### config.mk
export PLATFORM = asap7
export DESIGN_NAME = clken_divider
export DESIGN_NICKNAME = d
export VERILOG_FILES = /design/src/rtl/clken_divider.sv
export SDC_FILE = /design/constraint.sdc
export NUM_CORES = 1
export LEC_CHECK = 0
export BUFFER_PORTS_ARGS = -buffer_cell BUFx4_ASAP7_75t_R
export CAP_MARGIN = 0
export CORE_ASPECT_RATIO = 0.9
export CORE_MARGIN = 1
export CORE_UTILIZATION = 25
export CORNER = TC
export CTS_BUF_LIST = BUFx16f_ASAP7_75t_R
export DETAILED_ROUTE_END_ITERATION = 16
export GPL_TIMING_DRIVEN = 1
export SETUP_SLACK_MARGIN = 40.0
export SLEW_MARGIN = 30
export SYNTH_ARGS = -nofsm -noshare
export SYNTH_HDL_FRONTEND = slang
export SYNTH_SLANG_ARGS = --single-unit
### constraint.sdc
# times in ps, capacitances in fF
create_clock -name clk -period 330 [get_ports clk]
set_clock_uncertainty 5 [all_clocks]
set_input_delay 66 -clock clk [delete_from_list [all_inputs] [get_ports clk]]
set_output_delay 66 -clock clk [all_outputs]
set_load 0.5 [all_outputs]
### src/rtl/clken_divider.sv
// Multi-channel clock-enable generator: one-cycle enable pulses at runtime-programmable
// integer ratios of clk, held off until the lock input has been stable for 2^Nstart cycles.
module clken_divider #(
    parameter int unsigned Nchan    = 4,
    parameter int unsigned Wdiv     = 8,
    parameter int unsigned Nstart   = 2,
    parameter logic [Nchan*Wdiv-1:0] DIV_INIT = {8'd8, 8'd4, 8'd2, 8'd1}
) (
    input  logic                                        clk,
    input  logic                                        reset,
    input  logic                                        locked,
    input  logic                                        run,
    input  logic                                        align,
    input  logic                                        wr,
    input  logic [((Nchan > 1) ? $clog2(Nchan) : 1)-1:0] wr_chan,
    input  logic [Wdiv-1:0]                             wr_div,
    output logic                                        ready,
    output logic [Nchan-1:0]                            en
);

    localparam int unsigned WS = Nstart + 1;

    logic [WS-1:0]    start_q, start_d;
    logic [Nchan-1:0] en_q, en_d;
    logic [Nchan-1:0] pflag_q, pflag_d;
    logic [Wdiv-1:0]  cnt_q  [Nchan];
    logic [Wdiv-1:0]  cnt_d  [Nchan];
    logic [Wdiv-1:0]  div_q  [Nchan];
    logic [Wdiv-1:0]  div_d  [Nchan];
    logic [Wdiv-1:0]  pend_q [Nchan];
    logic [Wdiv-1:0]  pend_d [Nchan];

    logic             rdy;
    logic             act;
    logic [Nchan-1:0] term;
    logic [Nchan-1:0] apply;
    logic [Nchan-1:0] wr_hit;

    assign rdy   = start_q[Nstart];
    assign act   = rdy & run;
    assign ready = rdy;
    assign en    = en_q;

    // Startup counter saturates once its top bit (ready) is set; any lock drop restarts it.
    always_comb begin
        start_d = start_q;
        if (!locked) begin
            start_d = '0;
        end else if (!rdy) begin
            start_d = start_q + WS'(1);
        end
    end

    // Per-channel counting and ratio update. A ratio is "applied" at any point where the
    // counter is known to be at zero afterwards, so cnt < div always holds.
    always_comb begin
        term   = '0;
        apply  = '0;
        wr_hit = '0;
        en_d   = '0;
        for (int i = 0; i < Nchan; i++) begin
            cnt_d[i]   = cnt_q[i];
            div_d[i]   = div_q[i];
            pend_d[i]  = pend_q[i];
            pflag_d[i] = pflag_q[i];

            term[i]   = act && (div_q[i] != '0) && (cnt_q[i] == div_q[i] - Wdiv'(1));
            apply[i]  = !locked || !rdy || align || (div_q[i] == '0) || term[i];
            wr_hit[i] = wr && (32'(wr_chan) == 32'(i));

            if (!locked || (rdy && align)) begin
                cnt_d[i] = '0;
            end else if (act) begin
                if (div_q[i] == '0 || term[i]) begin
                    cnt_d[i] = '0;
                    en_d[i]  = term[i];
                end else begin
                    cnt_d[i] = cnt_q[i] + Wdiv'(1);
                end
            end

            if (wr_hit[i]) begin
                pend_d[i] = wr_div;
                if (apply[i]) begin
                    div_d[i]   = wr_div;
                    pflag_d[i] = 1'b0;
                end else begin
                    pflag_d[i] = 1'b1;
                end
            end else if (apply[i] && pflag_q[i]) begin
                div_d[i]   = pend_q[i];
                pflag_d[i] = 1'b0;
            end
        end
    end

    always_ff @(posedge clk or negedge reset) begin
        if (!reset) begin
            start_q <= '0;
            en_q    <= '0;
            pflag_q <= '0;
            for (int i = 0; i < Nchan; i++) begin
                cnt_q[i]  <= '0;
                div_q[i]  <= DIV_INIT[i*Wdiv +: Wdiv];
                pend_q[i] <= DIV_INIT[i*Wdiv +: Wdiv];
            end
        end else begin
            start_q <= start_d;
            en_q    <= en_d;
            pflag_q <= pflag_d;
            for (int i = 0; i < Nchan; i++) begin
                cnt_q[i]  <= cnt_d[i];
                div_q[i]  <= div_d[i];
                pend_q[i] <= pend_d[i];
            end
        end
    end

endmodule

; After elaboration in Yosys (flattened, before gate mapping)
; Cells that the tools add are included.
[word_totals]
rom_bits = 0
input_bits = 16
elab_cells = 143
latchBits = 0
reg_bits = 107
ram_bits = 0
memories = 0
[op_classes]
eq_ne = 12
bitwise = 1
mul = 0
reduce_logical = 52
n_lt_le_gt_ge = 0
mux = 50
n_div = 0
shift = 0
add_sub_neg = 9
[op_table]
columns = operator, count
row1 = 8-bit 2-to-1 mux, 24
row2 = "8-bit by 1-bit adder with 8-bit output, second input constant", 4
row3 = 8-bit equality test, 4
row4 = 8-bit logical NOT, 4
row5 = 8-bit nonzero test, 4
row6 = "8-bit by 1-bit subtractor with 8-bit output, second input constant", 4
row7 = 1-bit 2-to-1 mux, 24
row8 = 1-bit logical AND, 17
row9 = 1-bit logical OR, 15
row10 = "2-bit != test, second input constant", 5
row11 = 2-bit nonzero test, 5
row12 = 2-bit AND reduction, 4
row13 = 3-bit 2-to-1 mux, 2
row14 = "2-bit equality test, second input constant", 2
row15 = "3-bit by 1-bit adder with 3-bit output, second input constant", 1
row16 = "2-bit by 1-bit equality test with 1-bit output, second input constant", 1
row17 = 1-bit logical NOT, 2
row18 = 2-bit logical NOT, 1
row19 = 1-bit bitwise AND, 1

; Logic depth before layout (Yosys ltp)
; Gate-level depths: netlist of run 1.
[depth]
word_depth = 8
mapped_depth = 9
ltp_nobuf = 6

; Worst setup path before layout of run 1
; OpenSTA, ideal clock, no wires.
[synth_path]
path_kind = register to register
start = register div_q[18] in the netlist's numbering
end = register div_q[22] in the netlist's numbering
arrival_ps = 315.2
slack_ps = -18.2
setup_ps = 27.9
path_stages_with_launch = 9
n_path_buf = 2
path_cell_list = DFFASRHQNx1 > AND4x2 > AND3x1 > XNOR2x2 > OR5x1 > BUFx6f > AO21x1 > BUFx6f > AOI22x1
[synth_between]
elab_chain_cells = 7
word_cells_on_any_way = 12
cone_classes = 1 x add/sub / 2 x eq/ne / 9 x reduce/logical
[synth_rtl]
columns = element, line
row1 = start: declaration, 28  ; logic [Wdiv-1:0] div_q [Nchan];
row2 = start signal: indexed assignment, 104  ; div_q[i] <= DIV_INIT[i*Wdiv +: Wdiv];
row3 = start signal: indexed assignment, 113  ; div_q[i] <= div_d[i];
row4 = 8-bit by 1-bit subtractor with 8-bit output or 8-bit nonzero test (tied branches), 67  ; term[i] = act && (div_q[i] != '0) && (cnt_q[i] == div_q[i] - Wdiv'(1));
row5 = 8-bit equality test or 1-bit logical AND (tied branches), 67
row6 = 1-bit logical AND, 67
row7 = 1-bit logical OR *, 68  ; apply[i] = !locked || !rdy || align || (div_q[i] == '0) || term[i];
row8 = 1-bit logical AND, 90  ; end else if (apply[i] && pflag_q[i]) begin
row9 = 2-bit nonzero test (no line), -
row10 = 2-bit AND reduction (no line) *, -
; Mark *: on every way between the ends. The rest lies on a longest branch, timed or not.
; A chain may end at the register's enable or synchronous reset.

; Worst setup path after layout of run 1
[layout_path]
start = register div_q[10] in the netlist's numbering
end = register cnt_q[9] in the netlist's numbering
[layout_between]
elab_chain_cells = 7
word_cells_on_any_way = 10
cone_classes = 1 x add/sub / 1 x eq/ne / 3 x mux / 5 x reduce/logical
[layout_rtl]
columns = element, line
row1 = 8-bit by 1-bit subtractor with 8-bit output or 8-bit nonzero test (tied branches), 67
row2 = 8-bit equality test or 1-bit logical AND (tied branches), 67
row3 = 1-bit logical AND, 67
row4 = 1-bit logical OR *, 74  ; if (div_q[i] == '0 || term[i]) begin
row5 = 8-bit 2-to-1 mux *, 74
row6 = 8-bit 2-to-1 mux *, 73  ; end else if (act) begin
row7 = 8-bit 2-to-1 mux *, 71  ; if (!locked || (rdy && align)) begin
row8 = end signal: indexed assignment, 112  ; cnt_q[i] <= cnt_d[i];
row9 = end: declaration, 26  ; logic [Wdiv-1:0] cnt_q [Nchan];
; Mark *: on every way between the ends. The rest lies on a longest branch, timed or not. The select of a mux whose other input is x is not followed.

==> flow_summary.ini, run 1 <==
[drt]
wl_um = 1750
wl_per_cell_um = 1.90
firstDrtPassIters = 3
antenna_left = 0
m4_wirelength_um = 121
wl_m3_um = 791
num_vias = 6107
drc = 0
drtIter0Drc = 156
viasPerCell = 6.65
route.layer.m2.wl_um = 816

[setup_path]
crit_type = register to register
crit_chain = XNOR2x2 -> OA211x2 -> AO211x2 -> OA211x2 -> AOI21x1 -> OA211x2
crit_top_cell = OA211x2
cp-end-kind = register
critPathMaxFanout = 7
required_ps = 356
ff2ff_setup_slack_ps = 2
crit_family = compound AO/OA/AOI/OAI gates
max_stage_delay_ps = 77
critPathLaunchType = register
slowest_stage = DFFASRHQNx1
cp.arrival_ps = 354
crit_buf_inv = 0

[floorplan]
die_h_um = 20.1
die_area_um2 = 444
core_um2 = 357
die_x_um = 22.1
ios = 21
rows = 66
start_util = 0.254

[grt]
grt_pass1_wl_um = 2780
grt_pass1_vias = 5395
grt_start_max_net_pins = 53
grtUsageTotal = 0.0486
overflow = 0

[sta]
final_max_slew_viol_count = 0
rsz0062_at_grt = true
setup_violations = 0
layout_min_cycle_time_ps = 328
worst_slew_pin_slew_ps = 118
period_share = 0.994
fmax_ghz = 3.05
finalHoldViolations = 0
max_slew_margin = 0.630
fin_tns_setup_ps = 0

[status]
outcome = completed

[synth]
yosys_warnings = 1
syn-cell-area_um2 = 90.8
yosysSeqAreaShare = 0.447
syn_inst = 585
ys_ff_latch = 107
avgSynthCellArea_um2 = 0.155
ys_types = 42

[finish]
instances_no_fill = 919
postLayoutCellArea_um2 = 112
final_core_util = 0.314
area_growth_pct = 23.4
nets = 799
antennaDiodeCount = 0
final_cell_mix = DFFASRHQNx1 (107), TIEHIx1 (107), BUFx3 (75)
drive_above_1_share = 0.349

[clock_network]
cts_sinks = 107
cts_hold_buf = 0
clock_latency_ps = 50
cts-root-buf = BUFx16f
cts_max_level = 3
path_clk_slew_ps = 14
clk_path_buf_depth = 2
cts_tree = built
cts_made_buffers = 9

[placement]
dpl-instance-area_um2 = 105
gp_congestion = 0.544
port_buffers = 20
dp_hpwl_um = 1270
dp.cells = 875

[power_and_ir_drop]
intPower_w = 0.000713
p_per_area_nw_per_um2 = 9370
cellLeakagePower_nw = 81.6
p_sw_w = 0.000337
peakVddDrop_mv = 4.53
pwr-share-comb = 0.289
seqPwrFrac = 0.375
finalPower_w = 0.00105
clkPwrFrac = 0.336
swShare = 0.321

[min_path]
hold_path_class = primary input to async pin

[job]
max_cap_violations = 0
-- area by class of cell --
type / count / area, um2
Clock inverter: 6 / 0.729
Sequential cell: 107 / 40.6
Inverter: 61 / 2.68
Fill cell: 1555 / 245
Tap cell: 132 / 3.85
Timing Repair Buffer: 103 / 9.77
Clock buffer: 9 / 2.89
Tie cell: 107 / 4.68
Multi-Input combinational cell: 394 / 46.9
-- worst paths after layout --
check | start | to | cells past startpoint
worst max-delay path | div_q[10]$_DFFE_PN1P_ | cnt_q[9]$_DFFE_PN0P_ | 6
worst min-delay path | reset | div_q[30]$_DFFE_PN0P_ | 2
worst max register to register | div_q[10]$_DFFE_PN1P_ | cnt_q[9]$_DFFE_PN0P_ | 6
worst min register to register | div_q[23]$_DFFE_PN0P_ | div_q[23]$_DFFE_PN0P_ | 1
max in group asynchronous | reset | pend_q[3]$_DFFE_PN1P_ | 2
min in group clk | locked | start_q[1]$_DFFE_PN0P_ | 2
-- cells by family after synthesis --
family / count (synthesis) / share of synthesized area
compound gates: 160 / 0.220
simple gates: 185 / 0.199
xor+xnor: 46 / 0.0814
buf+inv: 86 / 0.0533
flops: 107 / 0.447
other cells: 1 / 0.000482
-- worst reg2reg max path: cells and delay by family, from the launching register on --
kind            cells  stage delay [ps]
compound gates      5              183
flops               1               77
xor+xnor            1               44
-- sequential cells by signal (all words and copies together) (netlist names) --
name	cells
cnt_q	32
start_q	3
div_q	32
pend_q	32
pflag_q	4
en	4
-- per-layer routing --
| metal | vias to the layer above | global-route usage | share of wire |
|---|---|---|---|
| M7 | - | 0 | 0 |
| M6 | 0 | 0 | 0 |
| M3 | 230 | 0.0872 | 0.45 |
| M1 | 2345 | - | - |
| M2 | 3513 | 0.130 | 0.47 |
| M4 | 19 | 0.0138 | 0.069 |
| M5 | 0 | 0.00796 | 0.0092 |
-- cell usage after synthesis --
cell type / instances / share of area
DFFASRHQNx1: 107 / 0.45
INVx1: 60 / 0.029
NOR2x1: 47 / 0.045
AO21x1: 43 / 0.041
OA21x2: 37 / 0.042
AND3x1: 31 / 0.030
NAND2x1: 23 / 0.022
XNOR2x2: 23 / 0.041
XOR2x2: 22 / 0.039
BUFx2: 19 / 0.015
AND2x2: 18 / 0.017
AO211x2: 17 / 0.044
OR3x1: 14 / 0.013
OA211x2: 13 / 0.017
AND4x1: 12 / 0.013
AO221x1: 12 / 0.019
OR4x1: 11 / 0.012
AOI22x1: 9 / 0.014
AOI21x1: 8 / 0.010
OAI21x1: 8 / 0.010
AND5x1: 6 / 0.0077
AND4x2: 5 / 0.0064
AO32x1: 4 / 0.0051
AOI211x1: 4 / 0.0077
BUFx6f: 4 / 0.0064
NAND3x1: 4 / 0.0071
OR2x2: 4 / 0.0039
OR5x1: 3 / 0.0039
AND5x2: 2 / 0.0064
AO221x2: 2 / 0.0035
NOR3x1: 2 / 0.0035
AND3x2: 1 / 0.0011
AO22x1: 1 / 0.0014
AO31x2: 1 / 0.0026
BUFx3: 1 / 0.00096
BUFx4: 1 / 0.0011
INVx2: 1 / 0.00064
NAND2x2: 1 / 0.0016
NOR3x2: 1 / 0.0032
OAI22x1: 1 / 0.0016
TIEHIx1: 1 / 0.00048
XNOR2x1: 1 / 0.0019
-- metrics by stage --
stage,worst slack [ps],hold WS [ps]
final,1.86,36.4
after global routing,-4.75,39.3
after CTS,1.08,39.0
after detailed placement,-9.49,58.7
after global placement,-5.86,58.1
after floorplan,-12.6,34.3
-- power groups by stage --
stage               registers, W  logic, W  clock network [W]
floorplan               0.000401  0.000221                  0
global placement        0.000401  0.000275                  0
detailed placement      0.000402  0.000276                  0
CTS                     0.000395  0.000298           0.000358
global route            0.000398  0.000320           0.000368
finish                  0.000394  0.000304           0.000352
-- repair_timing --
item | 4_1_cts | 5_1_grt
pin swaps | 34 | 16
endpoints found under the setup margin | 69 | 70
setup buffers | 21 | 5
gates cloned | 3 | 0
resized for setup | 8 | 3
Note: power is estimated with default switching activity, not from simulation.
==> run 2, diff against run 1 <==
--- a/config.mk
+++ b/config.mk
@@ -9,11 +9,12 @@
 export CAP_MARGIN = 0
 export CORE_ASPECT_RATIO = 0.9
 export CORE_MARGIN = 1
-export CORE_UTILIZATION = 25
+export CORE_UTILIZATION = 56
 export CORNER = TC
 export CTS_BUF_LIST = BUFx16f_ASAP7_75t_R
 export DETAILED_ROUTE_END_ITERATION = 16
 export GPL_TIMING_DRIVEN = 1
+export PLACE_DENSITY = 0.78
 export SETUP_SLACK_MARGIN = 40.0
 export SLEW_MARGIN = 30
 export SYNTH_ARGS = -nofsm -noshare
==> flow_summary.ini, run 2 (same netlist as run 1, synthesis figures left out) <==
[sta]
layout_min_cycle_time_ps = 334
rsz0062_at_grt = true
setup_violations = 13
max_slew_margin = 0.606
final_max_slew_viol_count = 0
setup_slack_ps = -4.08
worst_slew_pin_slew_ps = 126
fmax_ghz = 2.99
finalHoldViolations = 0
period_share = 1.01

[power_and_ir_drop]
p_sw_w = 0.000340
swShare = 0.324
p_per_area_nw_per_um2 = 9580
seqPwrFrac = 0.377
pwr-share-comb = 0.282
clkPwrFrac = 0.340
cellLeakagePower_nw = 80.5
peakVddDrop_mv = 4.69
intPower_w = 0.000709

[setup_path]
setup.worst_path.start = div_q[10]$_DFFE_PN1P_
crit_type = register to register
crit_family = compound AO/OA/AOI/OAI gates
required_ps = 358
r2r_cells = 7
max_stage_delay_ps = 80
worstSetupPathDepth = 7
critPathMaxFanout = 8
crit_buf_inv = 1
r2r_end = div_q[9]$_DFFE_PN0P_
ff2ff_setup_slack_ps = -4
crit_top_cell = AO211x2
cp-end-kind = register
r2r-start = div_q[10]$_DFFE_PN1P_
slowest_stage = DFFASRHQNx1
critPathLaunchType = register
cp.arrival_ps = 362
crit_chain = XOR2x2 -> AND5x1 -> AO211x2 -> OA211x2 -> BUFx3 -> AO211x2 -> OA21x2

[placement]
dpl-instance-area_um2 = 103
dp_hpwl_um = 1260
port_buffers = 20
gp_congestion = 0.580
dp_slack_ps = -9.54

[drt]
wl_um = 1760
drtIter0Drc = 148
viasPerCell = 7.21
antenna_left = 0
num_vias = 6259
firstDrtPassIters = 4
wl_per_cell_um = 2.02
drc = 0

[floorplan]
die_area_um2 = 217
die_x_um = 15.4
start_util = 0.571
ios = 21
rows = 44
core_um2 = 159
die_h_um = 14.1

[grt]
gr-usage-m3 = 0.208
gr-usage-m2 = 0.242
grt_start_max_net_pins = 46
grtUsageTotal = 0.101
grt_use_m4 = 0.0280
grt_pass1_vias = 5774
overflow = 0
grt_busiest_layer = M2
grt_pass1_wl_um = 2830

[clock_network]
clk_path_buf_depth = 2
clock_latency_ps = 50
cts_hold_buf = 0
cts_made_buffers = 9
cts-root-buf = BUFx16f
path_clk_slew_ps = 15
cts_sinks = 107
cts_tree = built
cts_max_level = 3

[finish]
largestRegisters = cnt_q (32), div_q (32), pend_q (32)
postLayoutCellArea_um2 = 110
area_growth_pct = 20.7
nets = 791
final_cell_mix = DFFASRHQNx1 (107), TIEHIx1 (107), BUFx3 (69)
antennaDiodeCount = 0
final_core_util = 0.689
drive_above_1_share = 0.344

[min_path]
hold_path_class = primary input to async pin

[job]
max_cap_violations = 0

[status]
violations = setup timing
outcome = complete, but fails checks
## run 2: cell types whose count changed in the layout (fill, tap and decap cells not counted), moves of 2 or more
cell    previous run  this run
INVx1             61        59
AND5x2             5         3
AND3x4             3         1
INVx2              2         4
AND5x1             3         5
BUFx3             75        69
## run 2: how the worst max path moves through the flow
| stage | slack, ps | end |
|---|---|---|
| floorplan | -13 | div_q[22]$_DFFE_PN0P_ |
| detailed placement | -10 | cnt_q[13]$_DFFE_PN0P_ |
| finish | -4 | div_q[9]$_DFFE_PN0P_ |
| global route | -10 | div_q[9]$_DFFE_PN0P_ |
| global placement | -0.3 | cnt_q[13]$_DFFE_PN0P_ |
| CTS | -0.3 | cnt_q[17]$_DFFE_PN0P_ |
## run 2: stage by stage
stage / TNS, ps / hold slack (ps) / std cells / total power [W]
after floorplan: -97.5 / 34.3 / 691 / 0.000622
after global placement: -1.40 / 58.1 / 827 / 0.000672
after detailed placement: -59.1 / 61.3 / 827 / 0.000678
after CTS: -0.267 / 32.8 / 861 / 0.00104
after global routing: -195 / 34.3 / 868 / 0.00108
final: -20.2 / 33.6 / 868 / 0.00105
## run 2: metal layers
layer | routed length (um) | share of wire
M3 | 906 | 0.52
M7 | 0 | 0
M2 | 643 | 0.37
M5 | 17 | 0.0097
M4 | 186 | 0.11
M6 | 1 | 0.00057
## run 2: area by class of cell
class	instances	area [um2]
fill	783	49.5
clock inverter	7	0.816
tie	107	4.68
inverter	61	2.71
timing repair buffer	96	9.10
clock buffer	9	2.89
sequential	107	40.6
tap	88	2.57
multi-input combinational	393	46.3
## run 2: worst register-to-register path, stage delays in order, from the launching register on
cell and delay [ps]:
DFFASRHQNx1 80, XOR2x2 43, AND5x1 42, AO211x2 25, OA211x2 43, BUFx3 28, AO211x2 27, OA21x2 21
## run 2: power groups by stage
stage               Clock [W]  Sequential, W  Combinational, W
floorplan                   0       0.000401          0.000221
global placement            0       0.000401          0.000271
detailed placement          0       0.000403          0.000275
CTS                  0.000360       0.000397          0.000288
global route         0.000371       0.000399          0.000309
finish               0.000357       0.000396          0.000296
## run 2: what timing repair did
action                                  CTS  global route
endpoints found under the setup margin   69            71
gates cloned                              2             0
gates resized for setup                   4             6
pin swaps                                28            25
setup buffers                            16             7
endpoints found under the hold margin     0             0
==> run 3, diff against run 2 <==
--- a/config.mk
+++ b/config.mk
@@ -5,14 +5,14 @@
 export SDC_FILE = /design/constraint.sdc
 export NUM_CORES = 1
 export LEC_CHECK = 0
-export BUFFER_PORTS_ARGS = -buffer_cell BUFx4_ASAP7_75t_R
 export CAP_MARGIN = 0
 export CORE_ASPECT_RATIO = 0.9
 export CORE_MARGIN = 1
-export CORE_UTILIZATION = 56
+export CORE_UTILIZATION = 57
 export CORNER = TC
 export CTS_BUF_LIST = BUFx16f_ASAP7_75t_R
 export DETAILED_ROUTE_END_ITERATION = 16
+export DONT_BUFFER_PORTS = 1
 export GPL_TIMING_DRIVEN = 1
 export PLACE_DENSITY = 0.78
 export SETUP_SLACK_MARGIN = 40.0
==> flow_summary.ini, run 3 (same netlist as run 1, synthesis figures left out) <==
[power_and_ir_drop]
swShare = 0.329
clkPwrFrac = 0.353
cellLeakagePower_nw = 75.3
intPower_w = 0.000712
seqPwrFrac = 0.374
pwr-share-comb = 0.273
p_per_area_nw_per_um2 = 9880
finalPower_w = 0.00106
p_sw_w = 0.000348
peakVddDrop_mv = 4.48

[clock_network]
cts_tree = built
path_clk_slew_ps = 14
cts_sinks = 107
clock_latency_ps = 52
cts_made_buffers = 9
cts_max_level = 3
clk_path_buf_depth = 2
cts-root-buf = BUFx16f

[floorplan]
die_h_um = 14.0
ios = 21
die_area_um2 = 214
start_util = 0.578
die_x_um = 15.3
core_um2 = 157
rows = 44

[setup_path]
crit_end = cnt_q[25]$_DFFE_PN0P_
max_stage_delay_ps = 72
r2r_cells = 7
slowest_stage = DFFASRHQNx1
ff2ff_setup_slack_ps = -7
cp-end-kind = register
crit_chain = BUFx3 -> XOR2x2 -> AND3x1 -> OAI22x1 -> OR4x1 -> AND3x4 -> AO221x2
required_ps = 366
setup.worst_path.start = div_q[25]$_DFFE_PN0P_
critPathMaxFanout = 7
critPathLaunchType = register
r2r-start = div_q[25]$_DFFE_PN0P_
crit_type = register to register
cp.arrival_ps = 373
r2r_end = cnt_q[25]$_DFFE_PN0P_

[sta]
fmax_ghz = 2.97
final_max_slew_viol_count = 0
period_share = 1.02
finalHoldViolations = 0
layout_min_cycle_time_ps = 337
worst_slew_pin_slew_ps = 275
max_slew_margin = 0.141
rsz0062_at_grt = true
fin_hold_ws_ps = 9.98
fin_tns_setup_ps = -28.4
setup_violations = 6
setup_slack_ps = -6.93

[drt]
wl_per_cell_um = 2.03
firstDrtPassIters = 4
wl_um = 1700
num_vias = 6048
antenna_left = 0
drc = 0
viasPerCell = 7.25
drtIter0Drc = 179

[grt]
grt_pass1_wl_um = 2710
grtUsageTotal = 0.0988
grt_start_max_net_pins = 108
overflow = 0
grt_pass1_vias = 5652

[finish]
multiInputGateArea_um2 = 46.6
final_cell_mix = DFFASRHQNx1 (107), TIEHIx1 (107), INVx1 (59)
antennaDiodeCount = 0
nFillCells = 700
seq_area_um2 = 40.6
drive_above_1_share = 0.314
largestRegisters = cnt_q (32), div_q (32), pend_q (32)
area_growth_pct = 18.2
nets = 757

[placement]
port_buffers = 0
gp_congestion = 0.554
dp_hpwl_um = 1200

[status]
violations = setup timing
outcome = complete, but fails checks

[min_path]
hold_path_class = primary input to async pin

[job]
max_cap_violations = 0
-- run 3: what timing repair did --
action                                  4_1_cts  5_1_grt
pin swaps                                    26       26
setup buffers                                12        7
hold endpoints to repair                    107        0
endpoints found under the setup margin       69       71
cloned                                        1        3
hold buffers                                  1        0
-- run 3: worst max-delay path: cells and delay by family (launching register included) --
kind                      cells  cell delay, ps
and+or+nand+nor               3             118
DFF                           1              72
AOI/OAI and AO/OA             2              63
buffers and inverters         1              31
xor gates and xnor gates      1              37
-- run 3: cell type report --
class | count | area share
clock buffers | 9 | 0.0269
clock inverters | 7 | 0.0152
inverters | 61 | 0.0251
multi-input cells | 395 | 0.434
flip-flops and latches | 107 | 0.378
well taps | 88 | 0.0239
tie cells | 107 | 0.0436
repair buffers | 60 | 0.0535
-- run 3: how the worst min path moves through the flow --
stage | start | end | slack, ps | depth (start not counted)
3_3_place_gp | reset | cnt_q[19]$_DFFE_PN0P_ | 43 | 0
6_report | reset | cnt_q[16]$_DFFE_PN0P_ | 10 | 1
4_1_cts | locked | start_q[1]$_DFFE_PN0P_ | 10 | 1
2_1_floorplan | reset | div_q[10]$_DFFE_PN1P_ | 34 | 0
5_1_grt | locked | start_q[1]$_DFFE_PN0P_ | 9 | 1
3_5_place_dp | reset | cnt_q[19]$_DFFE_PN0P_ | 42 | 0
-- run 3: power by group through the flow --
| stage | combinational, W | sequential (W) | clock [W] |
|---|---|---|---|
| after CTS | 0.000279 | 0.000397 | 0.000377 |
| final | 0.000290 | 0.000396 | 0.000375 |
| after global placement | 0.000250 | 0.000402 | 0 |
| after detailed placement | 0.000255 | 0.000403 | 0 |
| after global routing | 0.000303 | 0.000399 | 0.000388 |
| after floorplan | 0.000221 | 0.000401 | 0 |
-- run 3: stage by stage --
| stage | instances | util | setup WS [ps] | instance area [um2] |
|---|---|---|---|---|
| after floorplan | 691 | - | -12.6 | 96.1 |
| after global placement | 794 | 0.635 | -1.17 | 99.8 |
| after detailed placement | 794 | 0.635 | -9.26 | 99.8 |
| after CTS | 824 | 0.675 | 0.628 | 106 |
| after global routing | 834 | 0.683 | -11.4 | 107 |
| final | 834 | 0.683 | -6.93 | 107 |
-- run 3: per-layer routing --
metal	vias up	wire length, um	GRT usage
M6	2	0	0
M7	-	2	0.00134
M4	36	202	0.0319
M2	3381	602	0.231
M1	2265	-	-
M3	362	855	0.197
M5	2	33	0.0234
